===== config.mk =====
export PLATFORM = asap7
export DESIGN_NAME = sampswitch_array_flat
export DESIGN_NICKNAME = d
export VERILOG_FILES = /design/src/rtl/sampswitch_if.sv /design/src/rtl/sampswitch_array.sv /design/src/flat_wrapper.sv
export SDC_FILE = /design/constraint.sdc
export NUM_CORES = 1
export LEC_CHECK = 0
export BUFFER_PORTS_ARGS = -buffer_cell BUFx2_ASAP7_75t_R
export CAP_MARGIN = 20
export CORE_MARGIN = 1
export CORE_UTILIZATION = 56
export CORNER = TC
export DETAILED_ROUTE_END_ITERATION = 10
export PLACE_DENSITY = 0.87
export SLEW_MARGIN = 10
export SYNTH_ARGS = -nofsm -noshare
export SYNTH_HDL_FRONTEND = slang
export SYNTH_SLANG_ARGS = --single-unit

===== constraint.sdc =====
# times in ps, capacitances in fF
create_clock -name clk -period 640 [get_ports clk]
set_input_delay 96 -clock clk [delete_from_list [all_inputs] [get_ports clk]]
set_output_delay 96 -clock clk [all_outputs]
set_load 2 [all_outputs]

===== src/rtl/sampswitch_if.sv =====
// Sampling switch array bus: frame request, channel samples and switch
// controls. The master side drives the request and input samples, and the
// slave side (the switch array) returns the held samples and switch strobes.
interface sampswitch_if #(
    parameter int NCH   = 4,
    parameter int WIDTH = 8
);
    logic                   start;
    logic [NCH-1:0]         ch_mask;
    logic [NCH*WIDTH-1:0]   vin;
    logic [NCH*WIDTH-1:0]   vout;
    logic [NCH-1:0]         sw_en;
    logic [NCH-1:0]         boost;
    logic                   busy;
    logic                   done;

    modport master (
        output start, ch_mask, vin,
        input  vout, sw_en, boost, busy, done
    );

    modport slave (
        input  start, ch_mask, vin,
        output vout, sw_en, boost, busy, done
    );
endinterface


===== src/rtl/sampswitch_array.sv =====
// Sampling switch array sequencer.
// A frame visits each channel in ch_mask in ascending order. Each visit is
// an all-open gap, an optional bootstrap precharge cycle, and then a track
// window. Each cycle of the track window copies vin[ch] into the held vout[ch].
// Optional feature macro: SAMPSWITCH_BOOST_EN adds a one-cycle BOOST state
// between GAP and TRACK that pulses boost[ch].
module sampswitch_array #(
    parameter int NCH       = 4,
    parameter int WIDTH     = 8,
    parameter int TRACK_CYC = 3,
    parameter int NOV_CYC   = 1
) (
    input  logic        clk,
    input  logic        rst_n,
    sampswitch_if.slave bus
);
    localparam int MAXC = (TRACK_CYC > NOV_CYC) ? TRACK_CYC : NOV_CYC;
    localparam int CW   = $clog2(MAXC + 1);
    localparam int CHW  = (NCH > 1) ? $clog2(NCH) : 1;
    localparam logic [CW-1:0] NOV_LAST = CW'(NOV_CYC - 1);
    localparam logic [CW-1:0] TRK_LAST = CW'(TRACK_CYC - 1);

    typedef enum logic [2:0] {
        IDLE,
        GAP,
`ifdef SAMPSWITCH_BOOST_EN
        BOOST,
`endif
        TRACK,
        DONE
    } state_t;

    state_t           state, state_nxt;
    logic [CW-1:0]    cnt;
    logic [NCH-1:0]   mask;
    logic [CHW-1:0]   cur;
    logic [NCH-1:0]   cur_oh;
    logic [NCH-1:0]   mask_rest;
    logic             last_gap, last_trk;

    // Index of the lowest set bit; callers guarantee the mask is nonzero.
    function automatic logic [CHW-1:0] lowest(input logic [NCH-1:0] m);
        lowest = '0;
        for (int i = NCH - 1; i >= 0; i--)
            if (m[i]) lowest = CHW'(i);
    endfunction

    // Current channel as a one-hot, and the channels still pending after it.
    always_comb begin
        for (int k = 0; k < NCH; k++)
            cur_oh[k] = (cur == CHW'(k));
        mask_rest = mask & ~cur_oh;
        last_gap  = (cnt == NOV_LAST);
        last_trk  = (cnt == TRK_LAST);
    end

    // State register.
    always_ff @(posedge clk or negedge rst_n) begin
        if (!rst_n) state <= IDLE;
        else        state <= state_nxt;
    end

    // Next state and switch/status decode. The outputs come straight from the
    // state register, so an async reset clears them at once.
    always_comb begin
        state_nxt   = state;
        bus.sw_en   = '0;
        bus.boost   = '0;
        bus.busy    = 1'b0;
        bus.done    = 1'b0;
        case (state)
            IDLE: begin
                if (bus.start)
                    state_nxt = (|bus.ch_mask) ? GAP : DONE;
            end
            GAP: begin
                bus.busy = 1'b1;
`ifdef SAMPSWITCH_BOOST_EN
                if (last_gap) state_nxt = BOOST;
`else
                if (last_gap) state_nxt = TRACK;
`endif
            end
`ifdef SAMPSWITCH_BOOST_EN
            BOOST: begin
                bus.busy  = 1'b1;
                bus.boost = cur_oh;
                state_nxt = TRACK;
            end
`endif
            TRACK: begin
                bus.busy  = 1'b1;
                bus.sw_en = cur_oh;
                if (last_trk)
                    state_nxt = (|mask_rest) ? GAP : DONE;
            end
            DONE: begin
                bus.done  = 1'b1;
                state_nxt = IDLE;
            end
            default: state_nxt = IDLE;
        endcase
    end

    // Dwell counter. It restarts on every state change and counts only in
    // GAP and TRACK.
    always_ff @(posedge clk or negedge rst_n) begin
        if (!rst_n)
            cnt <= '0;
        else if (state_nxt != state)
            cnt <= '0;
        else if (state == GAP || state == TRACK)
            cnt <= cnt + CW'(1);
    end

    // Pending-channel mask and current channel. The mask is latched on accept
    // and then shrinks one channel per track window.
    always_ff @(posedge clk or negedge rst_n) begin
        if (!rst_n) begin
            mask <= '0;
            cur  <= '0;
        end else if (state == IDLE && bus.start && |bus.ch_mask) begin
            mask <= bus.ch_mask;
            cur  <= lowest(bus.ch_mask);
        end else if (state == TRACK && last_trk) begin
            mask <= mask_rest;
            cur  <= lowest(mask_rest);
        end
    end

    // Per-channel held samples: only the channel being tracked updates.
    for (genvar k = 0; k < NCH; k++) begin : g_hold
        always_ff @(posedge clk or negedge rst_n) begin
            if (!rst_n)
                bus.vout[k*WIDTH +: WIDTH] <= '0;
            else if (state == TRACK && cur_oh[k])
                bus.vout[k*WIDTH +: WIDTH] <= bus.vin[k*WIDTH +: WIDTH];
        end
    end
endmodule


===== src/flat_wrapper.sv =====
// flat-port wrapper written by rule: the top's interface ports become plain ports
module sampswitch_array_flat 
#(
    parameter int NCH       = 4,
    parameter int WIDTH     = 8,
    parameter int TRACK_CYC = 3,
    parameter int NOV_CYC   = 1
)
  (clk, rst_n, bus_start, bus_ch_mask, bus_vin, bus_vout, bus_sw_en, bus_boost, bus_busy, bus_done);
  sampswitch_if #(.NCH(NCH), .WIDTH(WIDTH)) bus_i ();
  input  logic clk;
  input  logic rst_n;
  input wire logic [$bits(bus_i.start)-1:0] bus_start;
  input wire logic [$bits(bus_i.ch_mask)-1:0] bus_ch_mask;
  input wire logic [$bits(bus_i.vin)-1:0] bus_vin;
  output wire logic [$bits(bus_i.vout)-1:0] bus_vout;
  output wire logic [$bits(bus_i.sw_en)-1:0] bus_sw_en;
  output wire logic [$bits(bus_i.boost)-1:0] bus_boost;
  output wire logic [$bits(bus_i.busy)-1:0] bus_busy;
  output wire logic [$bits(bus_i.done)-1:0] bus_done;
  assign bus_i.start = bus_start;
  assign bus_i.ch_mask = bus_ch_mask;
  assign bus_i.vin = bus_vin;
  assign bus_vout = bus_i.vout;
  assign bus_sw_en = bus_i.sw_en;
  assign bus_boost = bus_i.boost;
  assign bus_busy = bus_i.busy;
  assign bus_done = bus_i.done;
  sampswitch_array #(.NCH(NCH), .WIDTH(WIDTH), .TRACK_CYC(TRACK_CYC), .NOV_CYC(NOV_CYC)) u_core (.clk(clk), .rst_n(rst_n), .bus(bus_i));
endmodule

==> results of run 1 <==
stage by stage:
step	area, sq um	power [uW]	cells	hold WS, ps
final	39.8	397	396	52.7
after detailed placement	39.0	355	388	58.1
after global placement	39.0	352	388	59.3
after global routing	39.8	412	396	50.2
after floorplan	33.5	317	272	56.0
after CTS	39.8	399	396	52.6
registers in the layout, summed over array words and instances (netlist names):
| name | cells |
|---|---|
| u_core.bus.vout | 32 |
| u_core.cnt | 2 |
| u_core.cur | 2 |
| u_core.mask | 4 |
| u_core.state | 2 |
cells by family after synthesis:
family          Yosys count  share of synthesized area
compound gates           59                      0.181
xor+xnor                  1                    0.00508
flops                    42                      0.504
simple gates             66                      0.190
buf+inv                  58                      0.118
other cells               2                    0.00277
final timing paths:
path                            slack, ps             endpoint            start  depth (start not counted)
worst max-delay path                  206         bus_sw_en[0]  u_core.state[1]                          4
worst min-delay path                   53   u_core.bus.vout[7]       bus_vin[7]                          2
worst max register to register        340   u_core.bus.vout[6]  u_core.state[1]                          4
worst min register to register         55       u_core.mask[1]   u_core.mask[1]                          1
max in group asynchronous             527  u_core.bus.vout[14]            rst_n                          1
min in group asynchronous              69        u_core.cnt[0]            rst_n                          1
layout make-up:
cell class	instances	area, sq um	share of cell area
tie cells	46	2.01	0.0506
multi-input cells	126	11.9	0.298
repair buffers	76	5.54	0.139
clock inverters	1	0.0875	0.00220
well taps	54	1.57	0.0396
flip-flops and latches	42	15.9	0.400
inverters	44	2.04	0.0513
clock buffers	7	0.744	0.0187
cell usage after synthesis, types with 3 or more instances:
cell type    number  area share
AO32x1            3       0.011
BUFx2             5       0.012
INVx1            41       0.057
OR3x1             6       0.017
NOR2x1           18       0.050
OA21x2            5       0.016
NAND2x1          10       0.028
BUFx3             3      0.0083
DFFASRHQNx1      42        0.50
AO21x1           42        0.12
AND2x2           18       0.050
OR4x1             3      0.0097
AND3x1            6       0.017
worst max-delay path, stage by stage (launching register included):
cell and delay, ps:
DFFASRHQNx1 104, INVx6 22, AND2x4 26, AND3x1 82, BUFx2 45
layer usage:
layer	vias to the layer above	routed length [microns]	part of all wire
M7	-	0	0
M4	56	66	0.11
M5	0	48	0.082
M2	1150	197	0.34
M1	893	-	-
M3	167	274	0.47
M6	0	0	0
power groups by stage:
stage               sequential (uW)  combinational, uW  clock (uW)
floorplan                       142                176           0
global placement                154                198           0
detailed placement              154                200           0
CTS                             151                201        46.1
global route                    154                211        48.0
finish                          151                200        45.6
==> metrics.md, run 1 <==
| Metric | Value |
|---|---|
| DRT Wirelength | `between 500 and 600 microns` |
| CP max FO | `17` |
| Flops & latches, synth | `42` |
| Post-synth top flop | `DFFASRHQNx1` |
| WP data required | `about 540 ps` |
| DIE HEIGHT | `9.51 microns` |
| Leak Pwr | `about 0.026 uW` |
| Die area | `between 90 and 100 sq um` |
| Vias in the first global route | `between 2,000 and 2,500` |
| Synth async-reset ratio | `1.00` |
| Logic pwr share | `0.504` |
| Mapped Cells | `around 230` |
| DRT iter0 DRCs | `between 90 and 100` |
| Gr busiest metal | `M2` |
| Pre-antenna DRT Iters | `2` |
| Fraction of layout cells with a size suffix above 1 | `0.351` |
| Synthesis-to-finish area growth | `25.9%` |
| Port Buffers | `76` |
| Hold Fails Final Rpt | `0` |
| Routing usage on M3 | `0.158` |
| Core ar. | `approximately 54 sq um` |
| Total CTS buffers | `5` |
| Largest net degree at the start of global routing | `between 40 and 50` |
| Syn. warnings | `1` |
| Net count of the finished layout | `380` |
| Register share of total power | `0.381` |
| Skew-Pair Late Insertion Delay | `54 ps` |
| Unique masters post-synth | `34` |
| Max-slew headroom | `0.411` |
| CTS Sinks | `42` |
| Slew @ Worst Pin | `188 ps` |
| Layout Utilization | `0.732` |
| Most common cell after layout, fill and taps aside | `BUFx2` |
| Routed via count | `between 2,000 and 2,500` |
| Worst vdd ir | `0.00204 V` |
| Number of fill cells | `slightly below 300` |
| Clk slew on worst S/H paths | `a little over 40 ps` |
| I/O pins | `between 80 and 90` |
| Antenna fix cells | `0` |
| Kind of critical path | `flop to output pin` |
| Post-synthesis sequential area ratio | `0.504` |
| Sw power | `around 150 uW` |
| Post-route minimum period | `roughly 430 ps` |
| CP endpoint kind | `output pin` |
| GPL Wtd Cong | `roughly 0.52` |
| M2 Use GR | `0.173` |
| CTS tree | `done` |
| Mapped Area | `31.6 sq um` |
| Slew Viols, Final | `0` |
| Unrepaired setup endpoints after global routing | `no` |
| Clock Skew | `slightly below 5 ps` |
| Most frequent cells in the layout | `BUFx2 (81), AO21x1 (42), DFFASRHQNx1 (42), TIEHIx1 (42), INVx1 (41)` |
| Drt via density | `about 5.7` |
| Max Cap Viol | `0` |
| Startpoint Class | `flop` |
| Starting density of the core | `0.582` |
| Setup violators final | `0` |
| DP Worst Slack | `between 200 and 300 ps` |
| DRT antenna net count | `0` |
| GR Overflow Total | `0` |
| P_int | `about 250 uW` |
| CTS root buf | `BUFx2` |
| GRT Util Overall | `0.0816` |
| Dpl hpwl | `469 microns` |
| Postcts setup bufs | `0` |
| First-pass GRT wire length | `939 microns` |
| Gates resized, CTS repair | `0` |
| Hold-fix buffers, CTS | `0` |
| Final setup TNS | `0 ps` |
| Mean Syn Cell Area | `between 0.1 and 0.15 sq um` |
| Routed WL per cell | `about 1.5 microns` |
| Final worst path period share | `0.678` |
| Clock power share | `0.115` |
| Crit path DAT | `~340 ps` |
| HP Class | `input port to flop` |
| H-tree lvl count | `2` |
| Die width | `9.51 microns` |
| Pwr Density | `between 9000 and 10,000 nW/um^2` |
| Fmax achieved | `about 2300 MHz` |
| Longest Clk Path Bufs | `2` |
| Global Route M4 Usage | `0.0317` |
| Setup ws final | `206 ps` |
| DRC Markers | `0` |
| Net Sw Frac | `0.378` |
| Outcome | `completed` |
| Row count | `27` |
Power figures use the tool's default switching activity.
==> run 2: changes to the inputs <==
- CORE_UTILIZATION: 56 -> 52
- PLACE_DENSITY: 0.87 -> 0.82
- clock period: 640 -> 430 ps (I/O delays scaled with it)
==> metrics.md, run 2 (synthesis results as in run 1) <==
| Metric | Value |
|---|---|
| FF-to-FF setup slack | `between 150 and 200 ps` |
| Logic pwr share | `0.516` |
| Clock Skew | `between 4 and 5 ps` |
| Setup violators final | `0` |
| Unrepaired setup endpoints after global routing | `no` |
| Longest Clk Path Bufs | `2` |
| Synthesis-to-finish area growth | `26.0%` |
| Final setup TNS | `0 ps` |
| Layout Utilization | `0.682` |
| DIE HEIGHT | `between 9 and 10 microns` |
| Slew @ Worst Pin | `191 ps` |
| GRT Util Overall | `0.0750` |
| DP Worst Slack | `roughly 130 ps` |
| I/O pins | `roughly 80` |
| WP data required | `about 370 ps` |
| Worst vdd ir | `0.00266 V` |
| Drt via density | `5.62` |
| Most common cell after layout, fill and taps aside | `BUFx2` |
| CTS root buf | `BUFx2` |
| Fraction of layout cells with a size suffix above 1 | `0.353` |
| R2r endpoint | `u_core.mask[1]` |
| Max reg flops | `32` |
| Hold EP | `u_core.bus.vout[17]` |
| Gates resized, CTS repair | `0` |
| GR Overflow Total | `0` |
| First-pass GRT wire length | `around 950 microns` |
| Die area | `95.9 sq um` |
| Largest net degree at the start of global routing | `43` |
| M2 Routed Length | `~210 microns` |
| DRT Wirelength | `between 500 and 600 microns` |
| Post-route minimum period | `around 370 ps` |
| Routed via count | `between 2,000 and 2,500` |
| CP max FO | `9` |
| Max-slew headroom | `0.402` |
| Reg2Reg Depth | `5` |
| Row count | `28` |
| Core ar. | `~58 sq um` |
| Biggest register | `u_core.bus.vout` |
| P_int | `approximately 360 uW` |
| Sw power | `around 220 uW` |
| Vias in the first global route | `2,152` |
| Worst hold stages | `2` |
| Total CTS buffers | `5` |
| Wire length on M4 | `between 60 and 70 microns` |
| Fmax achieved | `2720 MHz` |
| Pwr Total | `between 500 and 600 uW` |
| Hold Fails Final Rpt | `0` |
| Crit path max-delay cell type | `DFFASRHQNx1` |
| Dpl hpwl | `442 microns` |
| Register share of total power | `0.388` |
| M3 wire len | `roughly 250 microns` |
| Crit path DAT | `303 ps` |
| Kind of critical path | `flop to output pin` |
| Number of fill cells | `roughly 330` |
| R2r startpoint | `u_core.state[1]` |
| Clock power share | `0.097` |
| Most frequent cells in the layout | `BUFx2 (81), AO21x1 (42), DFFASRHQNx1 (42), TIEHIx1 (42), INVx1 (41)` |
| Pre-antenna DRT Iters | `3` |
| CTS Sinks | `42` |
| Skew-Pair Late Insertion Delay | `53 ps` |
| Worst path max stage delay | `between 90 and 100 ps` |
| Port Buffers | `76` |
| Starting density of the core | `0.541` |
| Leak Pwr | `0.0256 uW` |
| DRT antenna net count | `0` |
| GPL Wtd Cong | `roughly 0.54` |
| CTS tree | `done` |
| Net Sw Frac | `0.381` |
| Crit-path cells | `INVx1 > OR4x1 > INVx3 > BUFx2` |
| Top flop regs | `u_core.bus.vout x32, u_core.mask x4` |
| Setup ws final | `between 60 and 70 ps` |
| DRT iter0 DRCs | `45` |
| Pwr Density | `14,600 nW/um^2` |
| Antenna fix cells | `0` |
| H-tree lvl count | `2` |
| Postcts setup bufs | `0` |
| Clk slew on worst S/H paths | `36 ps` |
| Cell family with most CP delay | `flip-flops` |
| Slew Viols, Final | `0` |
| Routed WL per cell | `1.42 microns` |
| Buf/Inv on CP | `3` |
| CP endpoint kind | `output pin` |
| Outcome | `completed` |
| Net count of the finished layout | `382` |
| Startpoint Class | `flop` |
| Die width | `a little under 10 microns` |
| Final worst path period share | `0.854` |
| Hold wc startpoint | `bus_vin[17]` |
| Hold-fix buffers, CTS | `0` |
| DRC Markers | `0` |
| HP Class | `input port to flop` |
| Max Cap Viol | `0` |
## run 2: changes by cell type in the layout (fill, tap and decap cells not counted), sizes merged
cell	delta
BUF	+1
## run 2: how the worst max path moves through the flow
| stage | start | end | slack [ps] | depth (start not counted) |
|---|---|---|---|---|
| after floorplan | u_core.state[1] | bus_sw_en[0] | 176 | 6 |
| after global placement | u_core.cur[1] | bus_sw_en[2] | 134 | 5 |
| after detailed placement | u_core.state[0] | bus_sw_en[1] | 130 | 4 |
| after CTS | u_core.state[0] | bus_sw_en[1] | 64 | 4 |
| after global routing | u_core.cur[1] | bus_sw_en[2] | 48 | 5 |
| final | u_core.state[0] | bus_sw_en[1] | 63 | 4 |
## run 2: per-stage QoR
stage          instance area, sq um  instances  hold WS (ps)
6_report                       39.8        399          24.1
5_1_grt                        39.8        399          19.3
4_1_cts                        39.8        399          23.0
3_5_place_dp                   39.2        392          59.7
3_3_place_gp                   39.2        392          59.0
2_1_floorplan                  33.5        272          43.3
## run 2: routing by layer
layer	vias up	track usage	share of wire
M1	896	-	-
M2	1122	0.172	0.38
M3	176	0.137	0.44
M4	50	0.0302	0.11
M5	0	0.0323	0.069
M6	0	0	0
M7	-	0	0
## run 2: power groups by stage
| stage | combinational (uW) | sequential [uW] | clock (uW) |
|---|---|---|---|
| after floorplan | 262 | 211 | 0 |
| after global placement | 298 | 228 | 0 |
| after detailed placement | 299 | 229 | 0 |
| after CTS | 301 | 225 | 56.8 |
| after global routing | 315 | 229 | 59.8 |
| final | 299 | 225 | 56.0 |
## run 2: area by class of cell
cell class,instances,area (sq um),area share
timing repair buffer,78,5.72,0.144
clock inverter,1,0.0729,0.00183
multi-input combinational,126,11.9,0.298
inverter,44,2.04,0.0513
tie,46,2.01,0.0505
tap,56,1.63,0.0410
sequential,42,15.9,0.400
clock buffer,6,0.539,0.0136
==> run 3: changes to the inputs <==
- CORE_MARGIN: 1 -> 1.2
==> metrics.md, run 3 (synthesis results as in run 1) <==
| Metric | Value |
|---|---|
| Outcome | `completed` |
| Final worst path period share | `0.856` |
| Final setup TNS | `0 ps` |
| DRC Markers | `0` |
| HP Class | `input port to flop` |
| Final Cell Area | `roughly 40 sq um` |
| Clk slew on worst S/H paths | `about 39 ps` |
| Crit path DAT | `slightly above 300 ps` |
| Hold Fails Final Rpt | `0` |
| Postcts setup bufs | `0` |
| Vias in the first global route | `approximately 2,100` |
| Reg2Reg Depth | `5` |
| Fmax achieved | `about 2700 MHz` |
| Slew @ Worst Pin | `177 ps` |
| GPL Wtd Cong | `around 0.56` |
| Gates resized, CTS repair | `0` |
| CTS Sinks | `42` |
| Row count | `28` |
| Routed WL per cell | `roughly 1.5 microns` |
| Largest net degree at the start of global routing | `43` |
| Die width | `10.2 microns` |
| Leak Pwr | `0.0259 uW` |
| DRT iter0 DRCs | `86` |
| Fraction of layout cells with a size suffix above 1 | `0.355` |
| Routed via count | `2,283` |
| Clock Skew | `5.37 ps` |
| Post-route minimum period | `around 370 ps` |
| Unrepaired setup endpoints after global routing | `no` |
| Worst vdd ir | `about 0.0028 V` |
| Port Buffers | `76` |
| Pwr Total | `about 600 uW` |
| GR Overflow Total | `0` |
| CP max FO | `10` |
| WP data required | `366 ps` |
| DRT Wirelength | `between 500 and 600 microns` |
| I/O pins | `81` |
| CTS root buf | `BUFx2` |
| Max-slew headroom | `0.446` |
| Antenna fix cells | `0` |
| Most common cell after layout, fill and taps aside | `BUFx2` |
| CP endpoint kind | `output pin` |
| Top flop regs | `u_core.bus.vout x32, u_core.mask x4` |
| Worst hold stages | `2` |
| Number of fill cells | `~350` |
| CTS tree | `done` |
| Longest Clk Path Bufs | `2` |
| DRT antenna net count | `0` |
| Die area | `approximately 100 sq um` |
| Hold wc startpoint | `bus_vin[21]` |
| GRT Util Overall | `0.0709` |
| Slew Viols, Final | `0` |
| Synthesis-to-finish area growth | `26.6%` |
| R2r startpoint | `u_core.state[1]` |
| Starting density of the core | `0.541` |
| Pre-antenna DRT Iters | `3` |
| CP startpoint | `u_core.cur[1]` |
| Max Cap Viol | `0` |
| Setup violators final | `0` |
| Startpoint Class | `flop` |
| Core ar. | `58.4 sq um` |
| Most frequent cells in the layout | `BUFx2 (82), AO21x1 (42), DFFASRHQNx1 (42), TIEHIx1 (42), INVx1 (41)` |
| Total CTS buffers | `5` |
| Min Hold Slack | `about 22 ps` |
| Net count of the finished layout | `about 380` |
| H-tree lvl count | `2` |
| Placed inst area | `roughly 40 sq um` |
| R2r endpoint | `u_core.mask[1]` |
| FF-to-FF setup slack | `between 150 and 200 ps` |
| First-pass GRT wire length | `approximately 940 microns` |
| Hold EP | `u_core.bus.vout[21]` |
| Pwr Density | `between 10,000 and 15,000 nW/um^2` |
| DIE HEIGHT | `approximately 10 microns` |
| Dpl hpwl | `~470 microns` |
| Biggest register | `u_core.bus.vout` |
| Max reg flops | `32` |
| Drt via density | `between 5 and 6` |
| Hold-fix buffers, CTS | `0` |
| Skew-Pair Late Insertion Delay | `around 55 ps` |
| Kind of critical path | `flop to output pin` |
-- run 3: cell types whose count changed in the layout (fill, tap and decap cells not counted) --
cell    change
BUFx2       +1
BUFx10      +1
INVx3       -1
-- run 3: cell type report --
class,instances,area [sq um],share of cell area
Tie cell,46,2.01,0.0503
Sequential cell,42,15.9,0.398
Clock buffer,8,0.816,0.0204
Multi-Input combinational cell,126,11.9,0.297
Inverter,44,2.04,0.0510
Tap cell,56,1.63,0.0408
Timing Repair Buffer,78,5.72,0.143
-- run 3: per-layer routing --
metal / up-vias / wire [microns] / global-route usage
M7: - / 0 / 0
M6: 0 / 0 / 0
M5: 0 / 35 / 0.0287
M4: 45 / 76 / 0.0317
M3: 162 / 269 / 0.133
M2: 1179 / 212 / 0.156
M1: 897 / - / -
-- run 3: where the power goes --
part	leakage [uW]	total, uW	internal [uW]	switching (uW)
Clock	0.000955	67.4	31.6	35.8
Sequential	0.00707	226	182	43.5
Combinational	0.0179	299	156	143
Total	0.0259	592	370	222
-- run 3: through the flow --
| step | util | worst slack (ps) | cells |
|---|---|---|---|
| 2_1_floorplan | - | 176 | 272 |
| 3_3_place_gp | 0.671 | 132 | 392 |
| 3_5_place_dp | 0.671 | 128 | 392 |
| 4_1_cts | 0.685 | 62.2 | 400 |
| 5_1_grt | 0.685 | 44.5 | 400 |
| 6_report | 0.685 | 62.0 | 400 |
-- run 3: worst max-delay path: stages (launching register included) --
cell,delay (ps)
DFFASRHQNx1,95
INVx1,28
AND2x2,31
NAND2x1,35
INVx2,28
BUFx2,30
-- run 3: worst max-delay path by stage --
stage / endpoint / slack (ps) / cells past startpoint
6_report: bus_sw_en[2] / 62 / 5
5_1_grt: bus_sw_en[2] / 45 / 5
4_1_cts: bus_sw_en[2] / 62 / 5
3_5_place_dp: bus_sw_en[2] / 128 / 5
3_3_place_gp: bus_sw_en[0] / 132 / 5
2_1_floorplan: bus_sw_en[0] / 176 / 6
